## config.mk

```make
export PLATFORM = ihp-sg13g2
export DESIGN_NAME = ika2151_regwr_sched
export DESIGN_NICKNAME = d
export VERILOG_FILES = /design/src/rtl/ika2151_regwr_sched.sv
export SDC_FILE = /design/constraint.sdc
export NUM_CORES = 1
export LEC_CHECK = 0
export ABC_AREA = 1
export BUFFER_PORTS_ARGS = -buffer_cell sg13g2_buf_2
export CAP_MARGIN = 5
export CORE_UTILIZATION = 37
export DETAILED_ROUTE_END_ITERATION = 8
export SYNTH_ARGS = -nofsm -noshare
export SYNTH_HDL_FRONTEND = slang
export SYNTH_SLANG_ARGS = --single-unit
export TNS_END_PERCENT = 5
```

## constraint.sdc

```tcl
create_clock -name i_EMUCLK -period 2 [get_ports i_EMUCLK]
set_input_delay 0.1 -clock i_EMUCLK [delete_from_list [all_inputs] [get_ports i_EMUCLK]]
set_output_delay 0.1 -clock i_EMUCLK [all_outputs]
set_load 0.01 [all_outputs]
```

## src/rtl/ika2151_regwr_sched.sv

```systemverilog
// rtl/ika2151_regwr_sched.sv - CPU register write scheduler aligned to the 32-slot frame
//
// Purpose: captures asynchronous CPU address/data writes, then replays each
// accepted data write to the register file for one full 32-slot frame.
//
// Ports:
//   i_EMUCLK       master clock, all flops on posedge
//   i_IC_n         asynchronous active-low reset
//   i_phi1_NCEN_n  phi1 clock enable (active-low); FSM and outputs advance only here
//   i_CYCLE_01     frame marker, one phi1 cycle in 32
//   i_CS_n/i_WR_n  CPU chip select / write strobe (async, active-low)
//   i_A0, i_D      CPU register select (0 addr, 1 data) and write data
//   o_BUSY         data write in progress
//   o_ADDR/o_DATA  current register address / write data
//   o_ADDR_WR_STB  one phi1 cycle pulse when o_ADDR is loaded
//   o_WR_FRAME     high for the 32 phi1 cycles of the write frame
//   o_WR_SLOT      slot index during the frame, 0 otherwise
//   o_WR_DROP      one phi1 cycle pulse when a data write is rejected

module ika2151_regwr_sched #(
    parameter int BUSY_CYCLES = 64,
    parameter int SYNC_STAGES = 2
) (
    input  logic       i_EMUCLK,
    input  logic       i_IC_n,
    input  logic       i_phi1_NCEN_n,
    input  logic       i_CYCLE_01,
    input  logic       i_CS_n,
    input  logic       i_WR_n,
    input  logic       i_A0,
    input  logic [7:0] i_D,
    output logic       o_BUSY,
    output logic [7:0] o_ADDR,
    output logic [7:0] o_DATA,
    output logic       o_ADDR_WR_STB,
    output logic       o_WR_FRAME,
    output logic [4:0] o_WR_SLOT,
    output logic       o_WR_DROP
);

    typedef enum logic [1:0] {
        S_IDLE  = 2'd0,
        S_ALIGN = 2'd1,
        S_FRAME = 2'd2,
        S_TAIL  = 2'd3
    } state_t;

    logic ncen;
    assign ncen = ~i_phi1_NCEN_n;

    // ------------------------------------------------------------------
    // CPU capture, free-running on EMUCLK
    // ------------------------------------------------------------------
    logic                   wr_act;
    logic                   wr_sync;
    logic                   commit;
    logic [SYNC_STAGES-1:0] sync_q;
    logic                   wr_prev_q;
    logic                   hold_a0_q;
    logic [7:0]             hold_d_q;

    assign wr_act  = ~i_CS_n & ~i_WR_n;
    // Requiring every stage high rejects strobes shorter than SYNC_STAGES clocks.
    assign wr_sync = &sync_q;
    assign commit  = wr_prev_q & ~wr_sync;

    always_ff @(posedge i_EMUCLK or negedge i_IC_n) begin
        if (!i_IC_n) begin
            sync_q    <= '0;
            wr_prev_q <= 1'b0;
            hold_a0_q <= 1'b0;
            hold_d_q  <= 8'd0;
        end else begin
            if (wr_act) begin
                hold_a0_q <= i_A0;
                hold_d_q  <= i_D;
            end
            sync_q    <= {sync_q[SYNC_STAGES-2:0], wr_act};
            wr_prev_q <= wr_sync;
        end
    end

    // ------------------------------------------------------------------
    // Pending flags: set on commit, consumed by the FSM at NCEN.
    // Each kind keeps its own value so a later write of the other kind
    // cannot corrupt it through the shared holding register.
    // ------------------------------------------------------------------
    logic       pend_addr_q;
    logic       pend_data_q;
    logic [7:0] pend_addr_val_q;
    logic [7:0] pend_data_val_q;
    logic       take_addr;
    logic       take_data;

    always_ff @(posedge i_EMUCLK or negedge i_IC_n) begin
        if (!i_IC_n) begin
            pend_addr_q     <= 1'b0;
            pend_data_q     <= 1'b0;
            pend_addr_val_q <= 8'd0;
            pend_data_val_q <= 8'd0;
        end else begin
            // A fresh commit wins over a consume in the same clock.
            if (commit && !hold_a0_q) begin
                pend_addr_q     <= 1'b1;
                pend_addr_val_q <= hold_d_q;
            end else if (take_addr) begin
                pend_addr_q <= 1'b0;
            end
            if (commit && hold_a0_q) begin
                pend_data_q     <= 1'b1;
                pend_data_val_q <= hold_d_q;
            end else if (take_data) begin
                pend_data_q <= 1'b0;
            end
        end
    end

    // ------------------------------------------------------------------
    // Write FSM
    // ------------------------------------------------------------------
    state_t     state_q, state_d;
    logic [7:0] busy_cnt_q, busy_cnt_d;
    logic [7:0] busy_dec;
    logic [7:0] addr_q, addr_d;
    logic [7:0] data_q, data_d;
    logic       stb_q, stb_d;
    logic       frame_q, frame_d;
    logic [4:0] slot_q, slot_d;
    logic       drop_q, drop_d;

    // Saturating decrement; decisions use the post-decrement value so BUSY
    // lasts exactly BUSY_CYCLES phi1 cycles when the frame ends earlier.
    assign busy_dec = (busy_cnt_q != 8'd0) ? busy_cnt_q - 8'd1 : 8'd0;

    always_ff @(posedge i_EMUCLK or negedge i_IC_n) begin
        if (!i_IC_n) begin
            state_q <= S_IDLE;
        end else begin
            state_q <= state_d;
        end
    end

    always_comb begin
        state_d = state_q;
        if (ncen) begin
            case (state_q)
                S_IDLE:  if (!pend_addr_q && pend_data_q) state_d = S_ALIGN;
                S_ALIGN: if (i_CYCLE_01) state_d = S_FRAME;
                S_FRAME: if (slot_q == 5'd31) state_d = (busy_dec != 8'd0) ? S_TAIL : S_IDLE;
                S_TAIL:  if (busy_dec == 8'd0) state_d = S_IDLE;
                default: state_d = S_IDLE;
            endcase
        end
    end

    always_comb begin
        addr_d     = addr_q;
        data_d     = data_q;
        stb_d      = stb_q;
        frame_d    = frame_q;
        slot_d     = slot_q;
        drop_d     = drop_q;
        busy_cnt_d = busy_cnt_q;
        take_addr  = 1'b0;
        take_data  = 1'b0;
        if (ncen) begin
            stb_d  = 1'b0;
            drop_d = 1'b0;
            case (state_q)
                S_IDLE: begin
                    // Address first; a data write pending alongside waits one NCEN.
                    if (pend_addr_q) begin
                        addr_d    = pend_addr_val_q;
                        stb_d     = 1'b1;
                        take_addr = 1'b1;
                    end else if (pend_data_q) begin
                        data_d     = pend_data_val_q;
                        busy_cnt_d = 8'(BUSY_CYCLES);
                        take_data  = 1'b1;
                    end
                end
                S_ALIGN: begin
                    busy_cnt_d = busy_dec;
                    if (i_CYCLE_01) begin
                        frame_d = 1'b1;
                        slot_d  = 5'd0;
                    end
                end
                S_FRAME: begin
                    busy_cnt_d = busy_dec;
                    if (slot_q == 5'd31) begin
                        frame_d = 1'b0;
                        slot_d  = 5'd0;
                    end else begin
                        slot_d = slot_q + 5'd1;
                    end
                end
                S_TAIL: busy_cnt_d = busy_dec;
                default: busy_cnt_d = busy_cnt_q;
            endcase
            // Data writes arriving while busy are discarded, leaving o_DATA intact.
            if (state_q != S_IDLE && pend_data_q) begin
                drop_d    = 1'b1;
                take_data = 1'b1;
            end
        end
    end

    always_ff @(posedge i_EMUCLK or negedge i_IC_n) begin
        if (!i_IC_n) begin
            addr_q     <= 8'd0;
            data_q     <= 8'd0;
            stb_q      <= 1'b0;
            frame_q    <= 1'b0;
            slot_q     <= 5'd0;
            drop_q     <= 1'b0;
            busy_cnt_q <= 8'd0;
        end else begin
            addr_q     <= addr_d;
            data_q     <= data_d;
            stb_q      <= stb_d;
            frame_q    <= frame_d;
            slot_q     <= slot_d;
            drop_q     <= drop_d;
            busy_cnt_q <= busy_cnt_d;
        end
    end

    assign o_BUSY        = (state_q != S_IDLE);
    assign o_ADDR        = addr_q;
    assign o_DATA        = data_q;
    assign o_ADDR_WR_STB = stb_q;
    assign o_WR_FRAME    = frame_q;
    assign o_WR_SLOT     = slot_q;
    assign o_WR_DROP     = drop_q;

endmodule

```

## Word level (Yosys, flattened, before mapping)

Index checks and enable logic that the tools add are counted.

| operators by class | value |
|---|---|
| add/sub/neg operators | 2 |
| $mul | 0 |
| div/mod/pow operators | 0 |
| magnitude comparators | 0 |
| eq/ne operators | 10 |
| shift-type cells | 0 |
| muxes and demuxes | 29 |
| bitwise logic cells | 7 |
| reductions and logical operators | 22 |

Operator list:

| operator | count |
|---|---|
| $mux 8 | 3 |
| $pmux 8 s2 | 1 |
| $reduce_bool 8->1 | 2 |
| $mux 1 | 15 |
| $ne 2x2->1 const B | 6 |
| $mux 2 | 5 |
| $mux 5 | 2 |
| $pmux 5 s2 | 1 |
| $reduce_and 3->1 | 3 |
| $logic_not 8->1 | 1 |
| $pmux 2 s4 | 1 |
| $reduce_and 4->1 | 2 |
| $reduce_bool 2->1 | 4 |
| $sub 8x1->8 const B | 1 |
| $add 5x1->5 const B | 1 |
| $eq 5x5->1 const B | 1 |
| $not 1->1 | 5 |
| $reduce_and 5->1 | 1 |
| $eq 2x2->1 const B | 2 |
| $logic_and 1x1->1 | 4 |
| $reduce_or 3->1 | 1 |
| $and 1x1->1 | 2 |
| $eq 2x1->1 const B | 1 |
| $logic_not 1->1 | 2 |
| 3 further kinds | 3 |

| storage, ports and cells | value |
|---|---|
| flip-flop bits (word level) | 64 |
| bits in latches | 0 |
| bits in writable memories | 0 |
| memory bits (read-only) | 0 |
| input port bits | 15 |
| output and inout port bits | 25 |
| logic and storage cells | 86 |
| memories kept | 0 |

## Depth between registers and ports, before layout

| logic depth | value |
|---|---|
| depth after elaboration | 7 |
| mapped depth | 8 |
| mapped depth without buffers | 8 |

## Least setup slack after synthesis

Ideal clock, no wire load.

| timing path | value |
|---|---|
| kind | register to register |
| start point | register state_q[1] |
| end point | register data_q[0] (netlist: o_DATA[0]) |
| setup time | 0.118 ns |
| arrival | 0.773 ns |
| required time | 1.882 ns |
| path slack | 1.109 ns |
| stages on the path, launching flop included | 7 |
| buffers on the path | 1 |
| clock period less this slack | 0.891 ns |
| cell sequence | dfrbpq_1 -> nor2_2 -> inv_4 -> nor2_2 -> nand3_1 -> buf_4 -> mux2_1 |

| between the ends | value |
|---|---|
| word-level cells in the longest chain between the ends | 2 |

Ends and longest elaborated chain:

| what | line | source |
|---|---|---|
| from (decl) | 121 | `state_t state_q, state_d;` |
| from (signal assigned) | 139 | `state_q <= state_d;` |
| $logic_not 2->1 | 169 | `case (state_q)` |
| $reduce_and 4->1 (no source line) | -- |  |
| to (signal assigned) | 220 | `data_q <= data_d;` |
| to (decl) | 125 | `logic [7:0] data_q, data_d;` |

Every way passes these cells.
A chain may end at the register's enable or synchronous reset.

## Worst setup path after layout

| timing path | value |
|---|---|
| start point | register state_q[1] |
| end point | register data_q[6] (netlist: o_DATA[6]) |

The elaborated chain is that of the path after synthesis.

==> impl_metrics.py <==
metrics = {
    "global_route": {
        "antenna_found_initial": 0,
        "grt_max_degree": 17,
        "grt-busiest-layer": "Metal2",
        "metal4_usage": 0,
        "grt_usage": 0.0518,
        "gr-total-overflow": 0,
        "use_metal3": 0.0863,
        "grt_pass1_vias": 2065,
        "grt_pass1_wl_um": 12600,
        "use_metal2": 0.125,
    },
    "timing": {
        "tightestPinTransition_ns": 0.466,
        "clock_skew_ns": 0.00367,
        "fmaxAchievable_mhz": 794,
        "finalSetupTns_ns": 0,
        "fanout_violations": 1,
        "maxSlewViolCount": 0,
        "grt_setup_unrepaired": "no",
        "period_share": 0.630,
        "slew_headroom": 0.814,
        "hold_violations": 0,
        "final-setup-viol-count": 0,
        "setup_slack_ns": 0.740,
        "finalCriticalPeriod_ns": 1.26,
    },
    "clock_network": {
        "clock-sinks": 64,
        "cts_tree": "done",
        "cts_resized": 0,
        "postCtsSetupBuffers": 0,
        "numCtsBuffers": 17,
        "htreeDepth": 4,
        "clk_pin_slew_worst_paths_ns": 0.03,
        "insertion_delay_ns": 0.33,
        "cts_root_buffer": "buf_4",
        "cts_buffer_depth": 2,
    },
    "power": {
        "power.total_w": 0.00383,
        "p_leak_nw": 451,
        "p_switching_w": 0.000769,
        "seqPwrFrac": 0.601,
        "ir_worst_vdd_mv": 4.95,
        "power_frac_clock": 0.247,
        "p_comb_frac": 0.152,
        "power.density_nw_per_um2": 654,
        "intPower_w": 0.00306,
        "switching_share": 0.201,
    },
    "finish": {
        "flow.area_growth_from_synthesis_pct": 21.0,
        "layout_common_cells": "dfrbpq_1 (64), nand2_1 (46), buf_2 (41), o21ai_1 (32), inv_1 (28)",
        "fillCellCount": 717,
        "final_nets": 349,
        "final_common_cell": "dfrbpq_1",
        "final_cells": 332,
        "layout-drive-gt1-share": 0.199,
        "antenna_cells": 0,
    },
    "flow_run": {
        "cap_violations": 0,
    },
    "yosys": {
        "ys.flop_type": "dfrbpq_1",
        "syn_inst": 254,
        "synth_cell_types": 23,
        "ys_ff_latch": 64,
        "mappedNetlistArea_um2": 4840,
        "synth_top_cell_by_area": "dfrbpq_1",
        "synth.area.top_cells": "dfrbpq_1 (65%), nand2_1 (6.9%), mux2_1 (6.4%)",
        "synth.top_cell.area_share": 0.648,
        "ys_seq_area_frac": 0.648,
        "yosys_warnings": 1,
        "synth.net_count": 269,
        "synth_area_per_cell_um2": 19.1,
    },
    "setup_path": {
        "cp_cell_sequence": "nor2_2 -> inv_4 -> nor2_2 -> nand3_1 -> mux2_1",
        "critPathArrivalTime_ns": 1.47,
        "crit_top_cell": "nor2_2",
        "crit_path_end_kind": "flip-flop",
        "cp_num_buf_inv": 1,
        "cp_max_fo": 8,
        "worstPathRequired_ns": 2.21,
        "critPathMaxStageDelay_ns": 0.40,
        "cp_top_family": "simple AND/OR/NAND/NOR gates",
        "worstSetupStartpointType": "flip-flop",
        "critPathSlowestCell": "nand3_1",
        "path_class": "flip-flop to flip-flop",
    },
    "die": {
        "pin_count": 40,
        "num_rows": 29,
        "die-area_um2": 22300,
        "dieWidth_um": 149,
        "core-area_um2": 12500,
        "tap_cells": 0,
        "die_y_um": 149,
        "initial_core_util": 0.388,
    },
    "route": {
        "wire_per_inst_um": 23.5,
        "vias": 1910,
        "ant_nets": 0,
        "drtIter0Drc": 81,
        "vias_per_cell": 5.75,
        "wl_um": 7800,
        "drt_pass1_iterations": 4,
        "drc_errors": 0,
    },
    "placement": {
        "dp_hpwl_um": 5770,
        "dp.cells": 302,
        "place.gp.congestion": 0.505,
        "dp_slack_ns": 0.732,
        "place.port_buffers": 39,
    },
    "outcome": {
        "violations": "fanout limit",
        "status": "complete, but fails checks",
    },
    "min_path": {
        "hold_class": "input port to flip-flop",
    },
}
[metal layers]
metal   vias up  wire length [um]
Metal5        -                 0
Metal2      850              4110
Metal1     1040                 -
Metal3       20              3650
Metal4        0                50
[synthesized netlist by cell type (3+ instances only)]
cell type	number
nand2_1	46
buf_1	3
a21oi_1	14
inv_1	28
dfrbpq_1	64
nand2_2	3
o21ai_1	32
nand3_1	7
nand3b_1	3
nor2_2	3
nor2_1	19
mux2_1	17
[cell families after synthesis]
logic type,share of synthesized area
xor gates and xnor gates,0.00900
muxes,0.0637
DFF,0.648
AOI/OAI and AO/OA,0.0888
buffers and inverters,0.0450
and+or+nand+nor,0.146
[flip-flops by register name (all words and copies together) (netlist names)]
| name | cells |
|---|---|
| pend_addr_val_q | 8 |
| o_WR_SLOT | 5 |
| hold_a0_q | 1 |
| sync_q | 2 |
| o_DATA | 8 |
| o_ADDR_WR_STB | 1 |
| pend_data_q | 1 |
| o_WR_FRAME | 1 |
| hold_d_q | 8 |
| pend_data_val_q | 8 |
| busy_cnt_q | 8 |
| o_WR_DROP | 1 |
| wr_prev_q | 1 |
| pend_addr_q | 1 |
| state_q | 2 |
| o_ADDR | 8 |
[layout make-up]
| cell class | instances | area, um^2 | share of cell area |
|---|---|---|---|
| sequential | 64 | 3140 | 0.535 |
| multi-input combinational | 155 | 1490 | 0.254 |
| timing repair buffer | 67 | 679 | 0.116 |
| clock buffer | 17 | 392 | 0.0669 |
| inverter | 29 | 163 | 0.0279 |
[power groups by stage]
stage	Combinational [W]	Sequential [W]	Clock, W
after floorplan	0.000348	0.00232	0
after global placement	0.000562	0.00232	0
after detailed placement	0.000572	0.00232	0
after CTS	0.000592	0.00231	0.000963
after global routing	0.000663	0.00233	0.00102
final	0.000582	0.00230	0.000945
[what timing repair did]
action | 4_1_cts | 5_1_grt
hold endpoints to repair | 12 | 3
setup endpoints to repair | 0 | 0
hold buffers | 12 | 1
[final timing paths]
check / startpoint / slack [ns] / cells past startpoint / endpoint
worst max register to register: state_q[1] / 0.74 / 5 / o_DATA[6]
min in group asynchronous: i_IC_n / 0.37 / 2 / o_DATA[6]
worst min-delay path: i_WR_n / 0.04 / 3 / hold_a0_q
worst min register to register: sync_q[0] / 0.21 / 0 / sync_q[1]
worst max-delay path: state_q[1] / 0.74 / 5 / o_DATA[6]
max in group asynchronous: i_IC_n / 1.02 / 5 / o_ADDR[4]
[metrics by stage]
stage          hold WS (ns)  utilization  area [um^2]
2_1_floorplan         0.173            -         4840
3_3_place_gp          0.196        0.421         5250
3_5_place_dp          0.207        0.421         5250
4_1_cts             0.00307        0.468         5840
5_1_grt              0.0208        0.470         5860
6_report             0.0387        0.470         5860
[worst reg2reg max path: stages (launching register included)]
cell,delay [ns]
dfrbpq_1,0.22
nor2_2,0.15
inv_4,0.06
nor2_2,0.08
nand3_1,0.40
mux2_1,0.23
Note: power is estimated with default switching activity, not from simulation.
